### src/rtl/wam_pkg.sv
// Shared definitions for the whack-a-mole round scheduler: state encoding,
// light count, LFSR constants and a saturating counter helper.
package wam_pkg;

  localparam int NUM_LIGHTS = 9;
  localparam int LFSR_WIDTH = 16;
  localparam logic [LFSR_WIDTH-1:0] LFSR_MASK = 16'hB400;
  localparam logic [LFSR_WIDTH-1:0] LFSR_SEED = 16'h0001;

  typedef enum logic [2:0] {
    ST_IDLE  = 3'd0,
    ST_WAIT  = 3'd1,
    ST_PICK  = 3'd2,
    ST_ON    = 3'd3,
    ST_SCORE = 3'd4,
    ST_DONE  = 3'd5
  } state_t;

  // Score counters stick at their maximum instead of wrapping.
  function automatic logic [5:0] sat_inc(input logic [5:0] c);
    return (c == 6'h3F) ? c : c + 6'd1;
  endfunction

endpackage

### src/rtl/wam_lfsr.sv
// Free-running Galois LFSR; a zero seed is replaced so the register never locks up.
module wam_lfsr
  import wam_pkg::*;
(
  input  logic                  clk,
  input  logic                  reset,
  input  logic                  load,
  input  logic [LFSR_WIDTH-1:0] seed,
  output logic [LFSR_WIDTH-1:0] value
);

  always_ff @(posedge clk or negedge reset) begin
    if (!reset) begin
      value <= LFSR_SEED;
    end else if (load) begin
      value <= (seed == '0) ? LFSR_SEED : seed;
    end else begin
      value <= (value >> 1) ^ (value[0] ? LFSR_MASK : '0);
    end
  end

endmodule

### src/rtl/wam_round_scheduler.sv
// Game sequencer: waits, lights a pseudo-random mole, scores hit or miss,
// and ends the game after the configured rounds or a deathmatch miss.
module wam_round_scheduler
  import wam_pkg::*;
#(
  parameter int N_LIGHTS = NUM_LIGHTS,
  parameter int TW       = 28,
  parameter int LFSR_W   = LFSR_WIDTH
) (
  input  logic                clk,
  input  logic                reset,
  input  logic                start,
  input  logic                load_seed,
  input  logic [LFSR_W-1:0]   seed,
  input  logic [TW-1:0]       time_between,
  input  logic [TW-1:0]       time_on,
  input  logic [5:0]          total_rounds,
  input  logic                deathmatch,
  input  logic                key_valid,
  input  logic [3:0]          key_idx,
  output logic [N_LIGHTS-1:0] lights,
  output logic [5:0]          hits,
  output logic [5:0]          misses,
  output logic [5:0]          round_cnt,
  output logic                busy,
  output logic                game_over,
  output state_t              fsm_state
);

  localparam logic [3:0] IDX_NONE = 4'(N_LIGHTS);

  state_t            state, state_nx;
  logic [TW-1:0]     timer;
  logic [3:0]        cur_idx, prev_idx, pick_idx, raw_idx;
  logic              hit_flag;
  logic [LFSR_W-1:0] lfsr_val;
  logic              wait_done, key_hit, on_timeout, last_round;
  logic              unused_lfsr;

  wam_lfsr u_lfsr (
    .clk   (clk),
    .reset (reset),
    .load  (load_seed),
    .seed  (seed),
    .value (lfsr_val)
  );

  assign unused_lfsr = ^lfsr_val[LFSR_W-1:4];

  // Only the low nibble is used: one conditional subtract, then bump on repeat.
  always_comb begin
    raw_idx  = (lfsr_val[3:0] >= 4'(N_LIGHTS)) ? lfsr_val[3:0] - 4'(N_LIGHTS) : lfsr_val[3:0];
    pick_idx = raw_idx;
    if (raw_idx == prev_idx) begin
      pick_idx = (raw_idx == 4'(N_LIGHTS - 1)) ? 4'd0 : raw_idx + 4'd1;
    end
  end

  assign wait_done  = (state == ST_WAIT) && (timer == time_between);
  assign key_hit    = (state == ST_ON) && key_valid && (key_idx == cur_idx);
  assign on_timeout = (state == ST_ON) && (timer == time_on);
  assign last_round = ({1'b0, round_cnt} + 7'd1) == {1'b0, total_rounds};

  always_ff @(posedge clk or negedge reset) begin
    if (!reset) state <= ST_IDLE;
    else        state <= state_nx;
  end

  always_comb begin
    state_nx = state;
    if (start) begin
      state_nx = (total_rounds == 6'd0) ? ST_DONE : ST_WAIT;
    end else begin
      case (state)
        ST_WAIT:  if (wait_done) state_nx = ST_PICK;
        ST_PICK:  state_nx = ST_ON;
        ST_ON:    if (key_hit || on_timeout) state_nx = ST_SCORE;
        ST_SCORE: state_nx = (last_round || (deathmatch && !hit_flag)) ? ST_DONE : ST_WAIT;
        default:  state_nx = state;
      endcase
    end
  end

  always_comb begin
    busy      = (state == ST_WAIT) || (state == ST_PICK) || (state == ST_ON) || (state == ST_SCORE);
    game_over = (state == ST_DONE);
    fsm_state = state;
  end

  // A hit wins over a same-cycle timeout because it is tested first.
  always_ff @(posedge clk or negedge reset) begin
    if (!reset) begin
      timer     <= '0;
      lights    <= '0;
      hits      <= '0;
      misses    <= '0;
      round_cnt <= '0;
      cur_idx   <= '0;
      prev_idx  <= IDX_NONE;
      hit_flag  <= 1'b0;
    end else if (start) begin
      timer     <= '0;
      lights    <= '0;
      hits      <= '0;
      misses    <= '0;
      round_cnt <= '0;
      prev_idx  <= IDX_NONE;
      hit_flag  <= 1'b0;
    end else begin
      case (state)
        ST_WAIT: timer <= wait_done ? '0 : timer + 1'b1;
        ST_PICK: begin
          cur_idx  <= pick_idx;
          prev_idx <= pick_idx;
          lights   <= N_LIGHTS'(1) << pick_idx;
        end
        ST_ON: begin
          if (key_hit) begin
            hits     <= sat_inc(hits);
            hit_flag <= 1'b1;
          end else if (on_timeout) begin
            misses   <= sat_inc(misses);
            hit_flag <= 1'b0;
          end else begin
            timer <= timer + 1'b1;
          end
        end
        ST_SCORE: begin
          lights    <= '0;
          round_cnt <= sat_inc(round_cnt);
          timer     <= '0;
        end
        default: ;
      endcase
    end
  end

endmodule

### config.mk
export PLATFORM = asap7
export DESIGN_NAME = wam_round_scheduler
export DESIGN_NICKNAME = d
export VERILOG_FILES = /design/src/rtl/wam_pkg.sv /design/src/rtl/wam_lfsr.sv /design/src/rtl/wam_round_scheduler.sv
export SDC_FILE = /design/constraint.sdc
export NUM_CORES = 1
export LEC_CHECK = 0
export BUFFER_PORTS_ARGS = -buffer_cell BUFx2_ASAP7_75t_R
export CELL_PAD_IN_SITES_DETAIL_PLACEMENT = 0
export CELL_PAD_IN_SITES_GLOBAL_PLACEMENT = 2
export CORE_UTILIZATION = 39
export CORNER = TC
export CTS_BUF_LIST = BUFx8_ASAP7_75t_R
export DETAILED_ROUTE_END_ITERATION = 8
export PLACE_DENSITY_LB_ADDON = 0.1
export REMOVE_ABC_BUFFERS = 1
export SETUP_SLACK_MARGIN = 15.0
export SLEW_MARGIN = 20
export SYNTH_ARGS = -nofsm -noshare
export SYNTH_HDL_FRONTEND = slang
export SYNTH_SLANG_ARGS = --single-unit
### constraint.sdc
# times in ps, capacitances in fF
create_clock -name clk -period 400 [get_ports clk]
set_input_delay 100 -clock clk [delete_from_list [all_inputs] [get_ports clk]]
set_output_delay 100 -clock clk [all_outputs]
set_load 1 [all_outputs]
== Yosys cells after proc, flatten, opt, wreduce, memory -nomap -nowiden ==
Index checks and enable logic that the tools add are counted.

* Bitwise logic cells: 2
* Mux-type cells: 37
* Shifts and indexed selects: 1
* Reduce and logical (&&, ||, !) cells: 29
* Equal/unequal tests: 22
* $lt $le $gt $ge: 1
* Add/sub/neg operators: 7

{| class="wikitable"
|+ Operator list
! cell !! number
|-
| $mux W28 || 4
|-
| $pmux W28 S3 || 1
|-
| $mux W6 || 12
|-
| $eq A28 B28 Y1 || 2
|-
| $mux W16 || 3
|-
| $add A28 B1 Y28 const B || 1
|-
| $mux W4 || 5
|-
| $add A6 B1 Y6 const B || 3
|-
| $eq A6 B6 Y1 const B || 3
|-
| $pmux W9 S2 || 1
|-
| $logic_not A16 Y1 || 1
|-
| $xor A15 B16 Y16 || 1
|-
| $mux W3 || 5
|-
| $pmux W3 S4 || 1
|-
| $reduce_bool A2 Y1 || 5
|-
| $mux W9 || 1
|-
| $ne A3 B3 Y1 const B || 3
|-
| $reduce_and A3 Y1 || 3
|-
| $shl A1 B4 Y9 const A || 1
|-
| $eq A4 B4 Y1 || 2
|-
| $ne A2 B2 Y1 const B || 4
|-
| $add A6 B1 Y7 const B || 1
|-
| $eq A7 B6 Y1 || 1
|-
| $eq A3 B2 Y1 const B || 2
|-
| 18 further kinds || 33
|}

* Word-level logic and storage cells: 109
* Register bits after elaboration: 83
* Output and inout port bits: 32
* Input port bits: 88

== Depth between registers and ports, before layout ==
Gate-level depths: netlist of the first run.

* Word-level depth: 8
* Depth in mapped cells: 10
* Mapped depth without buffers: 7

== Hierarchy ==
A second synthesis of the first run with hierarchy kept.

* Cell total of the unflattened synthesis: 596
* Area, all modules: 83.456 sq um

{| class="wikitable"
|+ Modules (own cells, without submodules)
! module !! cells each !! seq. area each (sq um) !! instances !! area an instance (sq um)
|-
| wam_round_scheduler || 520 || 25.398 || 1 || 72.477
|-
| wam_lfsr || 76 || 6.065 || 1 || 10.979
|}

== Least setup slack after synthesis of the first run ==
Ideal clock, no wire load.

* Path kind: in2reg
* Start: in key_idx[0]
* End: reg hits[3]
* Required time: 381.2 ps
* Stages: 8
* Buffers on the path: 1
* Slack: 22.4 ps
* Library setup time: 18.8 ps
* Data arrival time: 358.8 ps
* Cell sequence: XNOR2x2 > OR5x1 > OR2x2 > BUFx3 > OR3x1 > OR3x1 > XNOR2x2 > AND2x2

* Longest elaborated chain between the ends: 4

{| class="wikitable"
|+ Ends and longest elaborated chain
! element !! line !! RTL
|-
| start: declaration || wam_round_scheduler.sv:20 || <nowiki>input logic [3:0] key_idx,</nowiki>
|-
| $eq A4 B4 Y1 || wam_round_scheduler.sv:60 || <nowiki>assign key_hit = (state == ST_ON) && key_valid && (key_idx == cur_idx);</nowiki>
|-
| $logic_and A1 B1 Y1 || wam_round_scheduler.sv:60 ||
|-
| $reduce_bool A2 Y1 (no source line) || n/a ||
|-
| $reduce_and A3 Y1 (no source line) || n/a ||
|-
| end signal: assignment || wam_round_scheduler.sv:119 || <nowiki>hits <= sat_inc(hits);</nowiki>
|-
| end: declaration || wam_round_scheduler.sv:22 || <nowiki>output logic [5:0] hits,</nowiki>
|}

Every way passes these cells.
A chain may end at the register's enable or synchronous reset.

== Worst setup path in the final report of the first run ==
* Start: reg timer[16]
* End: reg timer[9]

* Longest elaborated chain between the ends: 5
* Elaborated cells on any way between the ends: 9
* Classes of those cells: eq/ne: 3; mux: 3; reduce/logical: 3

{| class="wikitable"
|+ Ends and longest elaborated chain
! element !! line !! RTL
|-
| start: declaration || wam_round_scheduler.sv:33 || <nowiki>logic [TW-1:0] timer;</nowiki>
|-
| start signal: assignment || wam_round_scheduler.sv:111 || <nowiki>ST_WAIT: timer <= wait_done ? '0 : timer + 1'b1;</nowiki>
|-
| start signal: assignment || wam_round_scheduler.sv:125 || <nowiki>timer <= timer + 1'b1;</nowiki>
|-
| $eq A28 B28 Y1 || wam_round_scheduler.sv:59 || <nowiki>assign wait_done = (state == ST_WAIT) && (timer == time_between);</nowiki>
|-
| $logic_and A1 B1 Y1 || wam_round_scheduler.sv:59 ||
|-
| $mux W28 || wam_round_scheduler.sv:111 ||
|-
| $pmux W28 S3 || wam_round_scheduler.sv:110 || <nowiki>case (state)</nowiki>
|-
| $mux W28 || wam_round_scheduler.sv:101 || <nowiki>end else if (start) begin</nowiki>
|}

Several ways; a longest one is shown, not always the timed one.

==> results.cfg, run 1 <==
[drt]
routedWlPerCell_microns = 2.20
avgViaCountPerCell = 7.04
drt_iter0_drc = 105
drcViolationCount = 0
drt.antenna.violating_nets = 0
wirelength_microns = 1970
first_pass_iters = 4
vias = 6312

[sta]
hold_violations = 0
final_max_slew_viol_count = 0
slew_headroom = 0.503
fmax_mhz = 2710
setup_violations = 0
holdWs_ps = 59.0
setup_tns_ps = 0
grt_setup_unrepaired = false
skew_ps = 3.76
tightestPinTransition_ps = 159
fin_crit_sh = 0.923
period_minus_slack_ps = 369

[critical_path]
r2r-start = timer[16]
cpMostUsedCell = AND4x1
r2r_cells = 8
path_class = flop to flop
critPathArrivalTime_ps = 407
slowest_delay_ps = 84
critPathTopFamily = simple AND/OR/NAND/NOR gates
required_ps = 437
cp_max_fo = 7
cp_num_buf_inv = 1
crit_chain = XOR2x2 -> AND4x1 -> AND4x1 -> AND4x1 -> BUFx3 -> OR3x1 -> XOR2x2 -> AND2x2
startpoint_type = flop
rrSetupSlack_ps = 31
worstReg2RegEnd = timer[9]
end_kind = flop
crit_path_top_delay_cell = DFFASRHQNx1

[floorplan]
start_util = 0.401
io_pins = 120
coreArea_sq_um = 209
die_y_microns = 16.6
dieArea_sq_um = 277
rows = 53
die_w_microns = 16.6

[synth]
synth_compound_area_frac = 0.159
netlist.area_leader.share = 0.376
synthArstFlopShare = 1.00
synth_comb_area_leader = simple AND/OR/NAND/NOR gates
avgSynthCellArea_sq_um = 0.145
yosysSeqAreaShare = 0.376
ys_seq_elements = 83
yosys.area_share.xor_xnor = 0.144
synthTopCellsByCount = DFFASRHQNx1, INVx1, XOR2x2
synthCells = 577
synth_adder_area_share = 0
synth_warnings = 1
yosysTopAreaCell = DFFASRHQNx1
yosys.area_share.simple = 0.253
yosysMostFrequentCell = DFFASRHQNx1
synthFlopType = DFFASRHQNx1
netlist_area_sq_um = 83.6
ys_types = 42
synthTopCellsByArea = DFFASRHQNx1, XOR2x2, XNOR2x2

[clock_network]
post_cts_resized = 0
cts_tree = built
clockBufferDepth = 2
clock_latency_ps = 55
root_buffer = BUFx8
clock_sinks = 83
cts.clk_slew.worst_paths_ps = 17
htree_num_levels = 3
numCtsBuffers = 9

[grt]
gr-usage-all-layers = 0.0863
grt_first_pass_wirelength_microns = 3080
gr-total-overflow = 0
grt_pass1_vias = 5920
grt_max_degree = 33

[run_status]
status = finished clean

[pwr]
ir_drop_v = 0.00192
p_per_area_nw_per_um2 = 6500
p_leak_nw = 74.2

[finish]
drive_gt1_frac = 0.415
syn2layout_area_growth_pct = 20.6
fillerInstances = 1142
finish.net_count = 875
antennaDiodeCount = 0

[placed_design]
portBuffers = 119
gp_congestion = 0.559
dpl.hpwl_microns = 1590

[job]
cap_violations = 0

[min_path]
min_path_type = input port to async pin
==> layout by cell type, fill, tap and decap left out, types with 2 or more instances in the layout <==
cell type and instances:
OA21x2 13, OAI22x1 4, NAND2x1 27, AND4x1 19
NOR2x1 10, NAND3x1 7, OAI21x1 23, INVx2 4
OR2x2 13, AO32x2 7, AO32x1 3, XOR2x2 39
BUFx6f 2, OR5x1 13, BUFx3 29, AO31x2 3
TIEHIx1 83, AND5x1 4, AO22x1 4, AND3x1 38
OA211x2 15, OR3x1 34, INVx4 2, AOI21x1 10
DFFASRHQNx1 83, BUFx8 10, NOR3x1 3, INVx3 2
AND2x2 28, AO21x1 23, INVx1 47, BUFx2 119
OR4x1 20, AOI22x1 5, XNOR2x2 35
==> state kept, by name, summed over array words and instances (netlist names) <==
name	flops
timer	28
u_lfsr.value	16
lights	9
hits	6
misses	6
round_cnt	6
cur_idx	4
prev_idx	4
fsm_state	3
hit_flag	1
==> stage by stage <==
step	std cells	total power [W]	setup WS, ps	area, sq um	util
4_1_cts	895	0.000657	25.2	101	0.482
3_5_place_dp	880	0.000476	8.50	98.5	0.472
6_report	897	0.000655	30.8	101	0.483
2_1_floorplan	626	0.000400	18.6	84.1	-
3_3_place_gp	880	0.000474	11.9	98.5	0.472
5_1_grt	897	0.000682	22.0	101	0.483
==> worst max-delay path by stage <==
| stage | end | startpoint | cells after the start |
|---|---|---|---|
| 2_1_floorplan | timer[11] | time_between[13] | 6 |
| 3_3_place_gp | timer[9] | time_on[21] | 9 |
| 3_5_place_dp | timer[18] | time_on[21] | 7 |
| 4_1_cts | lights[0] | u_lfsr.value[2] | 7 |
| 5_1_grt | timer[18] | timer[7] | 7 |
| 6_report | timer[9] | timer[16] | 8 |
==> kinds of logic (layout without fill, tap and decap cells) <==
| family | after synthesis | count (layout) |
|---|---|---|
| DFF | 83 | 83 |
| and+or+nand+nor | 220 | 220 |
| other | 1 | 83 |
| xor gates and xnor gates | 75 | 75 |
| buffers and inverters | 85 | 217 |
| AOI/OAI and AO/OA | 113 | 113 |
==> layout make-up <==
type | count | area (sq um) | share of cell area
multi-input combinational | 408 | 46.5 | 0.461
inverter | 52 | 2.49 | 0.0247
timing repair buffer | 150 | 11.5 | 0.114
clock buffer | 10 | 1.75 | 0.0174
tap | 106 | 3.09 | 0.0307
sequential | 83 | 31.5 | 0.312
tie | 83 | 3.63 | 0.0360
clock inverter | 5 | 0.379 | 0.00376
==> layer usage <==
layer  wire [microns]  global-route usage  vias to the layer above
M1                  -                   -                     2363
M2                822               0.211                     3507
M3                921               0.163                      377
M4                166              0.0270                       65
M5                 61              0.0225                        0
M6                  0                   0                        0
M7                  0                   0                        -
==> worst reg2reg max path, stage delays in order, from the launching register on <==
cell         delay [ps]
DFFASRHQNx1          84
XOR2x2               47
AND4x1               37
AND4x1               33
AND4x1               51
BUFx3                31
OR3x1                25
XOR2x2               27
AND2x2               19
==> timing repair <==
action / in CTS / in global routing
hold buffers: 0 / 0
endpoints found under the hold margin: 0 / 0
endpoints found under the setup margin: 0 / 8
setup buffers: 0 / 2
==> power by group <==
part / internal (W) / total [W] / switching [W]
sequential: 0.000193 / 0.000217 / 0.0000235
clock: 0.0000901 / 0.000182 / 0.0000915
combinational: 0.000124 / 0.000257 / 0.000133
Power figures use the tool's default switching activity.
==> inputs of run 2 (changes only) <==
--- a/config.mk
+++ b/config.mk
@@ -8,14 +8,14 @@
 export BUFFER_PORTS_ARGS = -buffer_cell BUFx2_ASAP7_75t_R
 export CELL_PAD_IN_SITES_DETAIL_PLACEMENT = 0
 export CELL_PAD_IN_SITES_GLOBAL_PLACEMENT = 2
-export CORE_UTILIZATION = 39
+export CORE_UTILIZATION = 25
 export CORNER = TC
 export CTS_BUF_LIST = BUFx8_ASAP7_75t_R
 export DETAILED_ROUTE_END_ITERATION = 8
 export PLACE_DENSITY_LB_ADDON = 0.1
 export REMOVE_ABC_BUFFERS = 1
 export SETUP_SLACK_MARGIN = 15.0
-export SLEW_MARGIN = 20
+export SLEW_MARGIN = 15
 export SYNTH_ARGS = -nofsm -noshare
 export SYNTH_HDL_FRONTEND = slang
 export SYNTH_SLANG_ARGS = --single-unit
==> results.cfg, run 2 (synthesis gave the netlist of run 1 again) <==
[sta]
slew_headroom = 0.487
period_minus_slack_ps = 373
grt_setup_unrepaired = false
skew_ps = 5.53
hold_violations = 0
fmax_mhz = 2680
fin_crit_sh = 0.933
final_max_slew_viol_count = 0
tightestPinTransition_ps = 164
setup_violations = 0
setup_tns_ps = 0

[grt]
gr-total-overflow = 0
grt_first_pass_wirelength_microns = 3370
grt_max_degree = 30
gr-usage-all-layers = 0.0665
grt_pass1_vias = 5917

[floorplan]
dieArea_sq_um = 411
die_y_microns = 20.3
coreArea_sq_um = 330
start_util = 0.253
io_pins = 120
die_w_microns = 20.3
rows = 67

[clock_network]
cts_hold_buffers = 0
root_buffer = BUFx8
cts_tree = built
clockBufferDepth = 2
clock_latency_ps = 59
cts.clk_slew.worst_paths_ps = 24
clock_sinks = 83
htree_num_levels = 3
numCtsBuffers = 9

[placed_design]
gp_congestion = 0.558
portBuffers = 119
dpl.hpwl_microns = 1800

[critical_path]
startpoint_type = flop
r2r-start = timer[7]
path_class = flop to flop
required_ps = 445
cp_max_fo = 7
critPathLaunch = timer[7]
end_kind = flop
critPathArrivalTime_ps = 418

[finish]
finish.net_count = 882
reg.largest.list = timer x28, u_lfsr.value x16, lights x9
top_register = timer
syn2layout_area_growth_pct = 23.4
mostFrequentLayoutCell = BUFx2
drive_gt1_frac = 0.423
antennaDiodeCount = 0
largest_reg_flops = 28
fin_util = 0.312
most-common-layout-cells = BUFx2, DFFASRHQNx1, TIEHIx1

[drt]
wirelength_microns = 2250
vias = 6393
first_pass_iters = 3
drt_iter0_drc = 143
drt.antenna.violating_nets = 0
routedWlPerCell_microns = 2.41
avgViaCountPerCell = 6.85
drcViolationCount = 0

[pwr]
intPower_w = 0.000406
p_per_area_nw_per_um2 = 6580
power.share.clock = 0.300
netSwitchingPower_w = 0.000272
p_sw_frac = 0.401
p_leak_nw = 76.1
power_frac_seq = 0.319
ir_drop_v = 0.00230
power_frac_comb = 0.381

[run_status]
status = finished clean

[min_path]
min_path_type = input port to async pin

[job]
cap_violations = 0
## run 2: metal layers
metal  vias to the layer above  routed length [microns]  global-route usage
M1                        2378                        -                   -
M2                        3656                     1010               0.166
M3                         295                     1000               0.121
M4                          64                      170              0.0227
M5                           0                       61              0.0169
M6                           0                        0                   0
M7                           -                        0                   0
## run 2: what timing repair did
action / in CTS / in global routing
gates resized for setup: 0 / 0
setup buffers: 0 / 2
endpoints found under the setup margin: 0 / 2
## run 2: layout make-up
type	instances	area [sq um]
clock buffer	9	1.57
fill	1638	227
tie	83	3.63
inverter	52	2.49
tap	134	3.91
timing repair buffer	157	12.1
multi-input combinational	408	46.5
clock inverter	7	1.41
sequential	83	31.5
## run 2: power groups by stage
| stage | combinational, W | clock (W) | sequential, W |
|---|---|---|---|
| after global routing | 0.000274 | 0.000215 | 0.000219 |
| after floorplan | 0.000174 | 0 | 0.000226 |
| after CTS | 0.000261 | 0.000208 | 0.000217 |
| final | 0.000258 | 0.000203 | 0.000217 |
| after global placement | 0.000260 | 0 | 0.000222 |
| after detailed placement | 0.000260 | 0 | 0.000222 |
## run 2: through the flow
| step | hold WS (ps) | area (sq um) | worst slack, ps | std cells | power (W) |
|---|---|---|---|---|---|
| 2_1_floorplan | 59.4 | 84.1 | 18.6 | 626 | 0.000400 |
| 6_report | 46.3 | 103 | 26.8 | 933 | 0.000678 |
| 3_5_place_dp | 63.9 | 99.9 | 7.10 | 915 | 0.000482 |
| 5_1_grt | 45.1 | 103 | 16.2 | 933 | 0.000708 |
| 4_1_cts | 46.9 | 103 | 27.4 | 931 | 0.000687 |
| 3_3_place_gp | 62.4 | 99.9 | 10.5 | 915 | 0.000482 |
## run 2: final timing paths
check                                  end  slack (ps)  cells after the start
setup / recovery                  timer[9]          27                      8
hold / removal                     hits[4]          46                      1
setup reg to reg                  timer[9]          27                      8
hold reg to reg                 cur_idx[0]          62                      1
max in group asynchronous        lights[7]         246                      2
min in group clk           u_lfsr.value[8]          62                      2
## run 2: critical path: stages, from the launching register on
cell         delay, ps
DFFASRHQNx1         89
XOR2x2              46
AND4x1              35
AND4x1              33
AND4x1              52
BUFx3               30
OR3x1               25
XOR2x2              26
AND2x2              19
==> inputs of run 3 (changes only) <==
--- a/config.mk
+++ b/config.mk
@@ -10,7 +10,6 @@
 export CELL_PAD_IN_SITES_GLOBAL_PLACEMENT = 2
 export CORE_UTILIZATION = 25
 export CORNER = TC
-export CTS_BUF_LIST = BUFx8_ASAP7_75t_R
 export DETAILED_ROUTE_END_ITERATION = 8
 export PLACE_DENSITY_LB_ADDON = 0.1
 export REMOVE_ABC_BUFFERS = 1
==> results.cfg, run 3 (synthesis gave the netlist of run 1 again) <==
[sta]
layout_setup_ws_ps = 30.6
hold_violations = 0
final_max_slew_viol_count = 0
fin_crit_sh = 0.923
setup_tns_ps = 0
period_minus_slack_ps = 369
setup_violations = 0
grt_setup_unrepaired = false
tightestPinTransition_ps = 163
fmax_mhz = 2710
holdWs_ps = 31.8
slew_headroom = 0.490
skew_ps = 7.23

[finish]
top_register = timer
drive_gt1_frac = 0.425
most-common-layout-cells = BUFx2, DFFASRHQNx1, TIEHIx1
mostFrequentLayoutCell = BUFx2
fin_cells = 936
largest_reg_flops = 28
syn2layout_area_growth_pct = 23.0
finish.net_count = 885
reg.largest.list = timer x28, u_lfsr.value x16, lights x9
antennaDiodeCount = 0
fin_area_sq_um = 103

[pwr]
intPower_w = 0.000370
power_frac_seq = 0.337
power_frac_comb = 0.406
power.share.clock = 0.257
netSwitchingPower_w = 0.000269
ir_drop_v = 0.00177
p_leak_nw = 75.7
p_sw_frac = 0.421
p_per_area_nw_per_um2 = 6220

[drt]
routedWlPerCell_microns = 2.40
first_pass_iters = 3
avgViaCountPerCell = 6.78
drt_iter0_drc = 135
wirelength_microns = 2250
drt.antenna.violating_nets = 0
vias = 6347
drcViolationCount = 0

[clock_network]
htree_num_levels = 3
clock_sinks = 83
cts.clk_slew.worst_paths_ps = 33
clockBufferDepth = 2
root_buffer = BUFx4
numCtsBuffers = 9
cts_tree = built
clock_latency_ps = 71
cts_hold_buffers = 0

[grt]
gr-total-overflow = 0
grt_first_pass_wirelength_microns = 3380
grt_pass1_vias = 5934
gr-usage-all-layers = 0.0667
grt_max_degree = 30

[floorplan]
die_y_microns = 20.3
coreArea_sq_um = 330
io_pins = 120
rows = 67
dieArea_sq_um = 411
start_util = 0.253
die_w_microns = 20.3

[placed_design]
gp_congestion = 0.558
portBuffers = 119
dpl.hpwl_microns = 1800
placed_cells = 915
post_dp_cell_area_sq_um = 99.9
place_ws_ps = 7.10

[job]
cap_violations = 0

[min_path]
min_path_type = input port to async pin

[critical_path]
cp_max_fo = 7
required_ps = 456
critPathArrivalTime_ps = 425
startpoint_type = flop
path_class = flop to flop
end_kind = flop

[run_status]
status = finished clean
## run 3: cell count changes in the layout (fill, tap and decap cells not counted), sizes merged
cell	delta
BUF	+3
## run 3: per-stage QoR
| stage | total power, W | util |
|---|---|---|
| after floorplan | 0.000400 | - |
| after global placement | 0.000482 | 0.303 |
| after detailed placement | 0.000482 | 0.303 |
| after CTS | 0.000647 | 0.310 |
| after global routing | 0.000669 | 0.311 |
| final | 0.000639 | 0.311 |
## run 3: layout make-up
type,count,area [sq um]
Sequential cell,83,31.5
Multi-Input combinational cell,408,46.5
Tie cell,83,3.63
Clock buffer,9,0.919
Tap cell,134,3.91
Inverter,52,2.49
Fill cell,1642,227
Clock inverter,7,1.41
Timing Repair Buffer,160,12.5
## run 3: layer usage
layer,global-route usage,vias to the layer above,routed length (microns)
M7,0,-,0
M4,0.0227,61,168
M6,0,0,0
M3,0.122,293,1010
M2,0.166,3609,1010
M5,0.0172,0,61
M1,-,2384,-
## run 3: what timing repair did
action	CTS	global route
setup endpoints to repair	0	9
setup buffers	0	5
resized for setup	0	0
## run 3: power groups by stage
stage / Clock (W) / Sequential, W / Combinational (W)
floorplan: 0 / 0.000226 / 0.000174
global placement: 0 / 0.000222 / 0.000260
detailed placement: 0 / 0.000222 / 0.000260
CTS: 0.000170 / 0.000216 / 0.000261
global route: 0.000177 / 0.000218 / 0.000275
finish: 0.000164 / 0.000216 / 0.000260
## run 3: path summary, 6_finish.rpt
kind,from,endpoint,slack (ps),cells after the start
setup / recovery,timer[13],timer[9],31,8
hold / removal,reset,hits[4],32,1
setup reg to reg,timer[13],timer[9],31,8
hold reg to reg,cur_idx[0],cur_idx[0],61,1
max in group asynchronous,reset,lights[3],259,2
min in group clk,seed[11],u_lfsr.value[11],47,2
## run 3: critical path, cell delays in order, from the launching register on
cell         delay [ps]
DFFASRHQNx1          92
XOR2x2               47
AND4x1               36
AND3x1               27
AND4x1               52
BUFx3                30
OR3x1                25
XOR2x2               26
AND2x2               19
